===== src/rtl/t_pulse_gen.sv =====
// Toggle-command generator driving the en/t inputs of a downstream T stage.
// Issues N one-cycle toggle pulses separated by a programmable gap and tracks the expected q.
module t_pulse_gen #(
  parameter int unsigned CNT_W = 8,
  parameter int unsigned GAP_W = 4
) (
  input  logic             clk,
  input  logic             rst,
  input  logic             cmd_valid,
  output logic             cmd_ready,
  input  logic [CNT_W-1:0] cmd_count,
  input  logic [GAP_W-1:0] cmd_gap,
  input  logic             abort,
  output logic             en,
  output logic             t,
  output logic             busy,
  output logic             done,
  output logic             aborted,
  output logic [CNT_W-1:0] pulses_sent,
  output logic             q_expect
);

  typedef enum logic [1:0] {
    IDLE  = 2'd0,
    PULSE = 2'd1,
    GAP   = 2'd2,
    DONE  = 2'd3
  } state_t;

  state_t           state;
  logic [CNT_W-1:0] remaining;
  logic [GAP_W-1:0] gap_lat;
  logic [GAP_W-1:0] gap_cnt;

  // Only the handshake ready is combinational; it must drop while rst is held.
  assign cmd_ready = (state == IDLE) && !rst;

  // Single-process FSM; every output is computed for the state being entered.
  always_ff @(posedge clk) begin
    if (rst) begin
      state       <= IDLE;
      remaining   <= '0;
      gap_lat     <= '0;
      gap_cnt     <= '0;
      en          <= 1'b0;
      t           <= 1'b0;
      busy        <= 1'b0;
      done        <= 1'b0;
      aborted     <= 1'b0;
      pulses_sent <= '0;
      q_expect    <= 1'b0;
    end else begin
      en   <= 1'b0;
      t    <= 1'b0;
      busy <= 1'b0;
      done <= 1'b0;
      case (state)
        IDLE: begin
          if (cmd_valid && cmd_ready) begin
            remaining   <= cmd_count;
            gap_lat     <= cmd_gap;
            pulses_sent <= '0;
            aborted     <= 1'b0;
            if (cmd_count == '0) begin
              state <= DONE;
              done  <= 1'b1;
            end else begin
              state <= PULSE;
              en    <= 1'b1;
              t     <= 1'b1;
              busy  <= 1'b1;
            end
          end
        end
        PULSE: begin
          // The pulse in flight always counts, even when abort arrives with it.
          remaining   <= remaining - CNT_W'(1);
          pulses_sent <= pulses_sent + CNT_W'(1);
          q_expect    <= ~q_expect;
          if (remaining == CNT_W'(1)) begin
            state   <= DONE;
            done    <= 1'b1;
            aborted <= 1'b0;
          end else if (abort) begin
            state   <= DONE;
            done    <= 1'b1;
            aborted <= 1'b1;
          end else if (gap_lat == '0) begin
            en   <= 1'b1;
            t    <= 1'b1;
            busy <= 1'b1;
          end else begin
            state   <= GAP;
            gap_cnt <= gap_lat;
            busy    <= 1'b1;
          end
        end
        GAP: begin
          if (abort) begin
            state   <= DONE;
            done    <= 1'b1;
            aborted <= 1'b1;
          end else if (gap_cnt == GAP_W'(1)) begin
            state <= PULSE;
            en    <= 1'b1;
            t     <= 1'b1;
            busy  <= 1'b1;
          end else begin
            gap_cnt <= gap_cnt - GAP_W'(1);
            busy    <= 1'b1;
          end
        end
        DONE: begin
          state   <= IDLE;
          aborted <= 1'b0;
        end
        default: state <= IDLE;
      endcase
    end
  end

endmodule


===== config.mk =====
export PLATFORM = asap7
export DESIGN_NAME = t_pulse_gen
export DESIGN_NICKNAME = d
export VERILOG_FILES = /design/src/rtl/t_pulse_gen.sv
export SDC_FILE = /design/constraint.sdc
export NUM_CORES = 1
export LEC_CHECK = 0
export ABC_CLOCK_PERIOD_IN_PS = 720
export BUFFER_PORTS_ARGS = -buffer_cell BUFx2_ASAP7_75t_R
export CORE_MARGIN = 1.5
export CORE_UTILIZATION = 55
export CORNER = TC
export DETAILED_ROUTE_END_ITERATION = 8
export HOLD_SLACK_MARGIN = 3.0
export PLACE_DENSITY = 0.88
export REMOVE_ABC_BUFFERS = 1
export SLEW_MARGIN = 20
export SYNTH_ARGS = -nofsm -noshare
export SYNTH_HDL_FRONTEND = slang
export SYNTH_SLANG_ARGS = --single-unit

===== constraint.sdc =====
# times in ps, capacitances in fF
create_clock -name clk -period 720 [get_ports clk]
set_clock_uncertainty 20 [all_clocks]
set_input_delay 0 -clock clk [delete_from_list [all_inputs] [get_ports clk]]
set_output_delay 0 -clock clk [all_outputs]
set_load 2 [all_outputs]

After elaboration in Yosys (flattened, before gate mapping)

Cells that the tools add are included.

Add/sub/neg operators: 3
Multipliers: 0
Div/mod/pow operators: 0
Magnitude comparators: 0
Equal/unequal tests: 13
Shifts and indexed selects: 0
Multiplexer cells: 38
Bitwise operators: 1
Reductions and logical operators: 12

Operators with widths:

| cell                | number |
|---|---|
| $pmux 8 s2          | 2 |
| $mux 4              | 5 |
| $mux 1              | 16 |
| $mux 8              | 2 |
| $mux 2              | 7 |
| $ne 2x2->1 const B  | 5 |
| $pmux 1 s3          | 3 |
| $add 8x1->8 const B | 1 |
| $eq 8x1->1 const B  | 1 |
| $logic_not 8->1     | 1 |
| $pmux 2 s4          | 1 |
| $pmux 4 s2          | 1 |
| $sub 8x1->8 const B | 1 |
| $reduce_and 6->1    | 1 |
| $eq 2x2->1 const B  | 2 |
| $eq 4x1->1 const B  | 1 |
| $logic_not 4->1     | 1 |
| $ne 4x4->1 const B  | 1 |
| $pmux 1 s4          | 1 |
| $reduce_and 2->1    | 2 |
| $reduce_bool 2->1   | 2 |
| $sub 4x1->4 const B | 1 |
| $ne 3x3->1 const B  | 1 |
| $reduce_and 3->1    | 1 |
| 6 further kinds     | 7 |

Flip-flop bits (word level): 31
Latch bits: 0
RAM bits: 0
ROM bits: 0
Input port bits: 16
Output and inout bits: 15
Word-level logic and storage cells: 77
Memories kept: 0

Longest topological paths before layout

Gate-level depths: netlist of run 1.

Depth after elaboration: 5
Mapped depth: 7
Mapped depth without buffers: 5

Worst setup path before layout of run 1

No wires, ideal clock.

Path kind: register to register
From: register remaining[2]
To: register gap_cnt[0]
Setup time: 20.4 ps
Arrival: 232.3 ps
Data required time: 679.6 ps
Path slack: 447.2 ps
Cell stages (with the launch flop): 6
Path buffers: 0
Clock period less this slack: 272.8 ps
Cell sequence: DFFHQNx1 > AND4x1 > AND5x2 > OAI22x1 > OA211x2 > NOR2x2

Cells in the longest elaborated chain, start to end: 3

RTL lines:

| element                           | line | RTL |
|---|---|---|
| start, declared                   | 31   | `logic [CNT_W-1:0] remaining;` |
| start signal, assigned            | 60   | `remaining <= cmd_count;` |
| start signal, assigned            | 77   | `remaining <= remaining - CNT_W'(1);` |
| $eq 8x1->1                        | 80   | `if (remaining == CNT_W'(1)) begin` |
| $ne 2x2->1 (no source line)       | n/a  |  |
| $reduce_and 6->1 (no source line) | n/a  |  |
| end signal, assigned              | 94   | `gap_cnt <= gap_lat;` |
| end signal, assigned              | 109  | `gap_cnt <= gap_cnt - GAP_W'(1);` |
| end, declared                     | 33   | `logic [GAP_W-1:0] gap_cnt;` |

No other way between the ends.
A chain may end at the register's enable or synchronous reset.

Final worst setup path of run 1

From: register state[0]
To: register remaining[3]

Cells in the longest elaborated chain, start to end: 5

RTL lines:

| element                           | line   | RTL |
|---|---|---|
| start, declared                   | 30     | `state_t state;` |
| start signal, assigned            | 41     | `state <= IDLE;` |
| start signal, assigned            | 65     | `state <= DONE;` |
| start signal, assigned            | 68     | `state <= PULSE;` |
| $logic_not 2->1                   | 36, 57 |  |
| $logic_and 1x1->1                 | 36     | `assign cmd_ready = (state == IDLE) && !rst;` |
| $logic_and 1x1->1                 | 59     | `if (cmd_valid && cmd_ready) begin` |
| $ne 2x1->1 (no source line)       | n/a    |  |
| $reduce_and 2->1 (no source line) | n/a    |  |

Parallel ways exist; a longest one is shown, timed or not.

==> results.tsv, run 1 <==
metric	value	unit
globalplace.congestion	0.4837	
clock_latency	51	ps
grt.total_usage	0.07016	
syn-instance-count	206	
path_max_fanout	17	
synth_seq_area_share	0.3543	
first_global_vias	1992	
cp.arrival	368	ps
slew_viol_final	0	
clkTransAtPathRegs	30	ps
num_io_pins	31	
post_cts_resized	0	
cts_tree	built	
multi_input_area	14.17	um2
ys_warn_count	1	
finalSetupViolations	0	
timing.slew.headroom	0.5475	
fin_crit_sh	0.4849	
cts_buffer_depth	2	
die_h	9.811	um
hpwl	357.6	um
yosys_register_bits	31	
areaGrowthSynthToFinish	26.34	%
powerDensity	5333	nW/um2
dieArea	96.26	um2
layout_common_cells	BUFx2, INVx1, DFFHQNx1, AO21x1, OA21x2	
vias_per_cell	6.785	
die_width	9.811	um
avgSynthCellArea	0.1239	um2
insertedDiodeCount	0	
tightest_slew	144.8	ps
grt-ovfl-total	0	
status	complete, no violations	
ys_types	32	
grt_max_degree	22	
hold_path_class	input pin to flip-flop	
via_count	2212	
finalPower	171.9	uW
layout_commonest_cell	BUFx2	
drtIter0Drc	40	
maxCapViolCount	0	
wirelength	537	um
cts_root_buf	BUFx2	
ys_async_sr_fraction	0	
tns	0	ps
htreeDepth	2	
fin_crit	349.1	ps
fin_nets	294	
crit_required	739	ps
cts_sinks	31	
seq_area	9.040	um2
coreArea	43.74	um2
critPathKind	flip-flop to flip-flop	
endpoint_kind	flip-flop	
startpoint_type	flip-flop	
cts_buffers	5	
grt_pass1_wl	906	um
p_leak	27.59	nW
synth_flop_cell	DFFHQNx1	
ant_nets	0	
grt_setup_unrepaired	no	
first_pass_iters	2	
post-route-util	0.7370	
netlist_area	25.52	um2
initial_core_util	0.5833	
max-vdd-ir-drop	1.183	mV
fill_cells	222	
hold_viol	0	
num_rows	24	
io_buffers	30	
drcViolationCount	0	
fmax	2864	MHz
layout-drive-gt1-share	0.4496	
wl_per_cell	1.647	um
timing repair:
item                       CTS  global route
hold buffers                46             0
setup buffers                0             0
hold endpoints to repair    25             0
setup endpoints to repair    0             0
layer usage:
layer | GRT usage | up-vias | part of all wire | wire length, um
M1 | - | 875 | - | -
M2 | 0.1563 | 1169 | 0.38 | 203
M3 | 0.1361 | 151 | 0.49 | 261
M4 | 0.02748 | 17 | 0.11 | 58
M5 | 0.01939 | 0 | 0.024 | 13
M6 | 0 | 0 | 0 | 0
M7 | 0 | - | 0 | 0
logic make-up (layout without fill, tap and decap cells):
logic type | Yosys count | after routing | share of synthesized area
AO/OA/AOI/OAI | 74 | 74 | 0.3326
XOR/XNOR | 1 | 1 | 0.006286
AND/OR/NAND/NOR | 57 | 57 | 0.2166
flip-flops | 31 | 31 | 0.3543
buffers and inverters | 43 | 115 | 0.09029
flip-flops by register name, summed over array words and instances (netlist names):
| register | flops |
|---|---|
| aborted | 1 |
| busy | 1 |
| done | 1 |
| gap_cnt | 4 |
| gap_lat | 4 |
| pulses_sent | 8 |
| q_expect | 1 |
| remaining | 8 |
| state | 2 |
| t | 1 |
power breakdown:
group	total, mW	switching [mW]	leakage [nW]	internal (mW)
clock network	0.0323	0.0170	0.784	0.0154
registers	0.0719	0.00870	6.91	0.0632
logic	0.0677	0.0342	19.9	0.0334
total	0.172	0.0599	27.6	0.112
through the flow:
stage | std cells | setup slack, ps | hold WS, ps | cell area (um2)
after global placement | 273 | 386.5 | 4.864 | 28.20
after CTS | 326 | 381.6 | 3.595 | 32.24
after detailed placement | 273 | 381.7 | 5.105 | 28.20
final | 326 | 370.9 | 5.164 | 32.24
after global routing | 326 | 362.6 | 3.718 | 32.24
after floorplan | 195 | 406.9 | -25.29 | 24.61
path summary, 6_finish.rpt:
| path | start | depth (start not counted) | slack (ps) | to |
|---|---|---|---|---|
| worst max-delay path | state[0] | 5 | 371 | remaining[3] |
| worst min-delay path | cmd_count[7] | 5 | 5 | done |
| worst max register to register | state[0] | 5 | 371 | remaining[3] |
| worst min register to register | remaining[5] | 1 | 40 | remaining[5] |
worst max-delay path, cell delays in order, from the launching register on:
cell and delay, ps:
DFFHQNx1 95, INVx1 43, NAND2x1 79, AO32x1 49, AO32x1 26, AND2x2 20
synth_stat cells, types with 3 or more instances:
library cell,instances,area [um2]
INVx1,32,1.400
DFFHQNx1,31,9.040
AO21x1,16,1.400
OA21x2,14,1.429
AND2x2,9,0.7873
AND3x1,9,0.7873
AOI21x1,9,1.050
BUFx2,8,0.5832
NAND2x1,8,0.6998
OA211x2,8,0.9331
OAI21x1,8,0.9331
OR3x1,8,0.6998
AO32x1,7,0.8165
NOR2x1,5,0.4374
OR4x1,5,0.5103
AND4x1,4,0.4082
AND4x2,3,0.3499
OAI22x1,3,0.4374
area by class of cell:
class / count / share of cell area
well taps: 48 / 0.04342
flip-flops and latches: 31 / 0.2804
clock buffers: 7 / 0.02126
inverters: 32 / 0.04342
multi-input cells: 132 / 0.4396
repair buffers: 76 / 0.1719
(Power assumes the default switching activity.)
==> inputs of run 2 (changes only) <==
--- a/config.mk
+++ b/config.mk
@@ -5,14 +5,14 @@
 export SDC_FILE = /design/constraint.sdc
 export NUM_CORES = 1
 export LEC_CHECK = 0
-export ABC_CLOCK_PERIOD_IN_PS = 720
+export ABC_CLOCK_PERIOD_IN_PS = 311
 export BUFFER_PORTS_ARGS = -buffer_cell BUFx2_ASAP7_75t_R
 export CORE_MARGIN = 1.5
-export CORE_UTILIZATION = 55
+export CORE_UTILIZATION = 51
 export CORNER = TC
 export DETAILED_ROUTE_END_ITERATION = 8
 export HOLD_SLACK_MARGIN = 3.0
-export PLACE_DENSITY = 0.88
+export PLACE_DENSITY = 0.86
 export REMOVE_ABC_BUFFERS = 1
 export SLEW_MARGIN = 20
 export SYNTH_ARGS = -nofsm -noshare
==> constraint.sdc (replaced) <==
# times in ps, capacitances in fF
create_clock -name clk -period 311 [get_ports clk]
set_clock_uncertainty 20 [all_clocks]
set_input_delay 0 -clock clk [delete_from_list [all_inputs] [get_ports clk]]
set_output_delay 0 -clock clk [all_outputs]
set_load 2 [all_outputs]
==> results.tsv, run 2 (same netlist as run 1, synthesis figures left out) <==
metric	value	unit	change
status	complete, no violations		
fin_crit	289.0	ps	-60.17 ps
first_global_vias	2084		+4.6%
post_cts_resized	0		unchanged
grt.total_usage	0.07023		about the same
holdPathEnd	pulses_sent[7]		
first_pass_iters	2		unchanged
fin_nets	299		+1.7%
slew_viol_final	0		unchanged
stdcell_area	32.82	um2	+1.8%
areaGrowthSynthToFinish	28.63	%	
wirelength	575	um	+7.1%
drcViolationCount	0		unchanged
cts_root_buf	BUFx2		
path_cells	BUFx3 -> NAND2x1 -> AO21x2 -> AND2x2 -> OA211x2 -> AOI211x1		
cp.arrival	306	ps	-62 ps
cts_buffers	5		unchanged
wl_per_cell	1.722	um	+4.5%
ant_nets	0		unchanged
htreeDepth	2		unchanged
grt-ovfl-total	0		unchanged
r2r-end	remaining[5]		
layout-drive-gt1-share	0.4613		+0.01163
io_buffers	30		unchanged
max_stage_delay	59	ps	-36 ps
worst-r2r-setup-slack	22	ps	-349 ps
dpl.cell_count	281		+2.9%
hold_path_depth	5		unchanged
maxCapViolCount	0		unchanged
cts_tree	built		
cts_sinks	31		unchanged
die_width	10.07	um	+2.7%
route.m4.wl	55	um	-5.2%
worstHoldStart	rst		
wl_m3	282	um	+8.0%
startpoint_type	flip-flop		
grt_pass1_wl	923	um	+1.9%
drtIter0Drc	32		-20%
initial_core_util	0.5385		-0.04487
die_h	10.07	um	+2.7%
clkTransAtPathRegs	33	ps	+3 ps
dieArea	101.5	um2	+5.4%
final_cells	334		+2.5%
grt_setup_unrepaired	no		
tightest_slew	103.5	ps	-41.31 ps
hold_path_class	input pin to flip-flop		
finalSetupViolations	0		unchanged
globalplace.congestion	0.4874		+0.76%
crit_slowest_cell	DFFHQNx1		
num_io_pins	31		unchanged
worstSetupStartpoint	state[1]		
layout_commonest_cell	BUFx2		
timing.slew.headroom	0.6765		+0.1291
cp_num_buf_inv	1		unchanged
fill_cells	232		+4.5%
insertedDiodeCount	0		unchanged
via_count	2254		+1.9%
top_regs	pulses_sent x8, remaining x8		
cpLargestDelayFamily	compound AO/OA/AOI/OAI gates		
num_rows	25		+4.2%
endpoint_kind	flip-flop		
max-vdd-ir-drop	3.434	mV	+190%
hpwl	378.7	um	+5.9%
p_leak	28.42	nW	+3.0%
reg2regPathDepth	6		+1
place_area	28.78	um2	+2.1%
cts_buffer_depth	2		unchanged
powerDensity	12520	nW/um2	+130%
critPathKind	flip-flop to flip-flop		
multi_input_area	14.17	um2	unchanged
path_max_fanout	13		-4
vias_per_cell	6.749		-0.54%
grt_max_degree	17		-23%
coreArea	47.39	um2	+8.3%
hold_viol	0		unchanged
crit_required	328	ps	-411 ps
layout_common_cells	BUFx2, INVx1, DFFHQNx1, AO21x1, OA21x2		
fin_crit_sh	0.9291		+0.4442
seq_area	9.040	um2	unchanged
clock_latency	52	ps	about the same
routed.top_layer	M5		
reg2reg_from	state[1]		
fmax	3461	MHz	+21%
drt-m2-wl	217	um	+6.9%
==> run 2: cell types whose count changed in the layout (fill, tap and decap cells not counted) <==
| cell | change |
|---|---|
| INVx3 | +1 |
| BUFx2 | -1 |
| BUFx3 | +6 |
==> run 2: what timing repair did <==
action / 4_1_cts / 5_1_grt
hold endpoints to repair: 29 / 0
setup buffers: 0 / 0
hold buffers: 45 / 0
==> run 2: how the worst max path moves through the flow <==
stage | end | slack (ps) | depth (start not counted)
floorplan | remaining[3] | -2 | 5
global placement | gap_cnt[0] | 33 | 5
detailed placement | gap_cnt[0] | 30 | 5
CTS | remaining[5] | 24 | 6
global route | remaining[5] | 15 | 6
finish | remaining[5] | 22 | 6
==> run 2: where the power goes <==
part           internal (mW)  switching [mW]  leakage, nW  total (mW)
Sequential             0.146          0.0144         6.91       0.161
Clock                 0.0369          0.0436        0.861      0.0805
Combinational         0.0820          0.0880         20.7       0.170
==> run 2: area by class of cell <==
cell class	count	area share
Multi-Input combinational cell	132	0.4318
Sequential cell	31	0.2754
Timing Repair Buffer	81	0.1826
Tap cell	50	0.04442
Inverter	32	0.04265
Clock buffer	7	0.02088
Clock inverter	1	0.002221
==> run 2: metal layers <==
metal  up-vias  GRT usage
M7           -          0
M5           0    0.02210
M2        1199     0.1492
M3         148     0.1437
M1         886          -
M4          21    0.02458
M6           0          0
==> run 2: metrics by stage <==
stage / power, mW / utilization / hold slack, ps / TNS [ps] / setup WS (ps)
after floorplan: 0.2880 / - / -25.29 / -2.306 / -2.120
after global placement: 0.3165 / 0.6074 / 4.930 / 0 / 33.35
after detailed placement: 0.3186 / 0.6074 / 5.721 / 0 / 29.86
after CTS: 0.4075 / 0.6926 / 4.187 / 0 / 24.18
after global routing: 0.4216 / 0.6926 / 5.206 / 0 / 15.33
final: 0.4110 / 0.6926 / 6.054 / 0 / 22.05
==> run 2: worst min-delay path: cells and delay by family <==
family / cells / cell delay [ps]
buffers and inverters: 4 / 78
AO/OA/AOI/OAI: 1 / 13
==> inputs of run 3 (changes only) <==
--- a/config.mk
+++ b/config.mk
@@ -7,12 +7,13 @@
 export LEC_CHECK = 0
 export ABC_CLOCK_PERIOD_IN_PS = 311
 export BUFFER_PORTS_ARGS = -buffer_cell BUFx2_ASAP7_75t_R
-export CORE_MARGIN = 1.5
-export CORE_UTILIZATION = 51
+export CELL_PAD_IN_SITES_DETAIL_PLACEMENT = 2
+export CELL_PAD_IN_SITES_GLOBAL_PLACEMENT = 2
+export CORE_UTILIZATION = 33
 export CORNER = TC
 export DETAILED_ROUTE_END_ITERATION = 8
 export HOLD_SLACK_MARGIN = 3.0
-export PLACE_DENSITY = 0.86
+export PLACE_DENSITY = 0.87
 export REMOVE_ABC_BUFFERS = 1
 export SLEW_MARGIN = 20
 export SYNTH_ARGS = -nofsm -noshare
==> results.tsv, run 3 (same netlist as run 1, synthesis figures left out) <==
metric	value	unit	change
cts_sinks	31		unchanged
tightest_slew	98.00	ps	-5.509 ps
p_leak	28.87	nW	+1.6%
worst-r2r-setup-slack	10	ps	-12 ps
critPathKind	flip-flop to flip-flop		
grt.total_usage	0.07500		+0.004778
globalplace.congestion	0.5433		+11%
die_width	10.79	um	+7.1%
r2r-end	remaining[6]		
place_area	29.45	um2	+2.3%
hold_path_class	input pin to flip-flop		
fin_nets	303		+1.3%
first_global_vias	2290		+9.9%
wl_per_cell	1.906	um	+11%
fin_crit_sh	0.9665		+0.03738
vias_per_cell	6.219		-7.8%
endpoint	remaining[6]		
crit_required	331	ps	+2 ps
startpoint_type	flip-flop		
finalPower	409.2	uW	-0.46%
tns	0	ps	unchanged
drcViolationCount	0		unchanged
fin_crit	300.6	ps	+11.62 ps
ant_nets	0		unchanged
max-vdd-ir-drop	2.869	mV	-16%
clock_latency	51	ps	about the same
drtIter0Drc	46		+44%
hpwl	458.8	um	+21%
hold_viol	0		unchanged
endpoint_kind	flip-flop		
htreeDepth	2		unchanged
finalSetupViolations	0		unchanged
via_count	2189		-2.9%
layout_common_cells	BUFx2, INVx1, DFFHQNx1, AO21x1, OA21x2		
hold_path_depth	5		unchanged
stdcell_area	33.49	um2	+2.0%
reg2regPathDepth	7		+1
wirelength	671	um	+17%
cts_tree	built		
powerDensity	12220	nW/um2	-2.5%
timing.slew.headroom	0.6938		+0.01721
cts_root_buf	BUFx2		
cts_buffer_depth	2		unchanged
grt-ovfl-total	0		unchanged
first_pass_iters	3		+1
initial_core_util	0.3376		-0.2009
final_cells	352		+5.4%
insertedDiodeCount	0		unchanged
reg2reg_from	state[0]		
areaGrowthSynthToFinish	31.26	%	
cts_buffers	5		unchanged
coreArea	75.58	um2	+60%
grt_pass1_wl	1080	um	+17%
grt_max_degree	15		-2
layout_commonest_cell	BUFx2		
fmax	3327	MHz	-3.9%
postCtsSetupBuffers	0		unchanged
worstSetupStartpoint	state[0]		
io_buffers	30		unchanged
fill_cells	523		+130%
die_h	10.79	um	+7.1%
path_max_fanout	8		-5
layout-drive-gt1-share	0.4722		+0.01095
slew_viol_final	0		unchanged
clkTransAtPathRegs	29	ps	-3 ps
dieArea	116.5	um2	+15%
cp.arrival	320	ps	+14 ps
status	complete, no violations		
top_regs	pulses_sent x8, remaining x8		
num_rows	32		+28%
num_io_pins	31		unchanged
dpl.cell_count	298		+6.0%
grt_setup_unrepaired	no		
maxCapViolCount	0		unchanged
[run 3: per-layer routing]
| layer | GRT usage | wire, um | part of all wire | vias up |
|---|---|---|---|---|
| M5 | 0.02296 | 18 | 0.027 | 0 |
| M1 | - | - | - | 894 |
| M7 | 0 | 0 | 0 | - |
| M6 | 0 | 0 | 0 | 0 |
| M3 | 0.1637 | 347 | 0.52 | 82 |
| M2 | 0.1550 | 268 | 0.40 | 1195 |
| M4 | 0.02032 | 36 | 0.054 | 18 |
[run 3: cell type report]
type / instances / area (um2) / share of cell area
inverter: 32 / 1.400 / 0.04179
timing repair buffer: 85 / 6.328 / 0.1889
clock buffer: 8 / 0.6707 / 0.02003
tap: 64 / 1.866 / 0.05572
sequential: 31 / 9.054 / 0.2704
multi-input combinational: 132 / 14.17 / 0.4232
[run 3: worst max-delay path, cell delays in order (launching register included)]
cell and delay, ps:
DFFHQNx2 80, INVx1 36, NAND2x1 38, BUFx3 37, AO21x1 23, BUFx2 20
AOI21x1 11, BUFx2 22
[run 3: worst min path at each step]
stage	start	to	slack [ps]
4_1_cts	cmd_count[5]	remaining[5]	3
3_3_place_gp	cmd_gap[1]	gap_lat[1]	5
5_1_grt	cmd_count[1]	done	3
3_5_place_dp	cmd_gap[3]	gap_lat[3]	5
6_report	cmd_count[1]	done	6
2_1_floorplan	rst	pulses_sent[4]	-25
[run 3: metrics by stage]
| step | hold WS, ps | util | worst slack [ps] |
|---|---|---|---|
| floorplan | -25.29 | - | -2.120 |
| global placement | 5.288 | 0.3897 | 23.61 |
| detailed placement | 5.376 | 0.3897 | 16.76 |
| CTS | 3.175 | 0.4429 | 12.07 |
| global route | 3.357 | 0.4431 | 2.362 |
| finish | 5.816 | 0.4431 | 10.42 |
[run 3: power by group]
group / internal [mW] / total [mW] / switching [mW]
Clock: 0.0311 / 0.0717 / 0.0406
Sequential: 0.146 / 0.163 / 0.0164
Combinational: 0.0850 / 0.175 / 0.0894
[run 3: what timing repair did]
action	CTS	global route
gates resized for setup	0	1
endpoints found under the setup margin	0	3
hold buffers	46	0
hold endpoints to repair	28	0
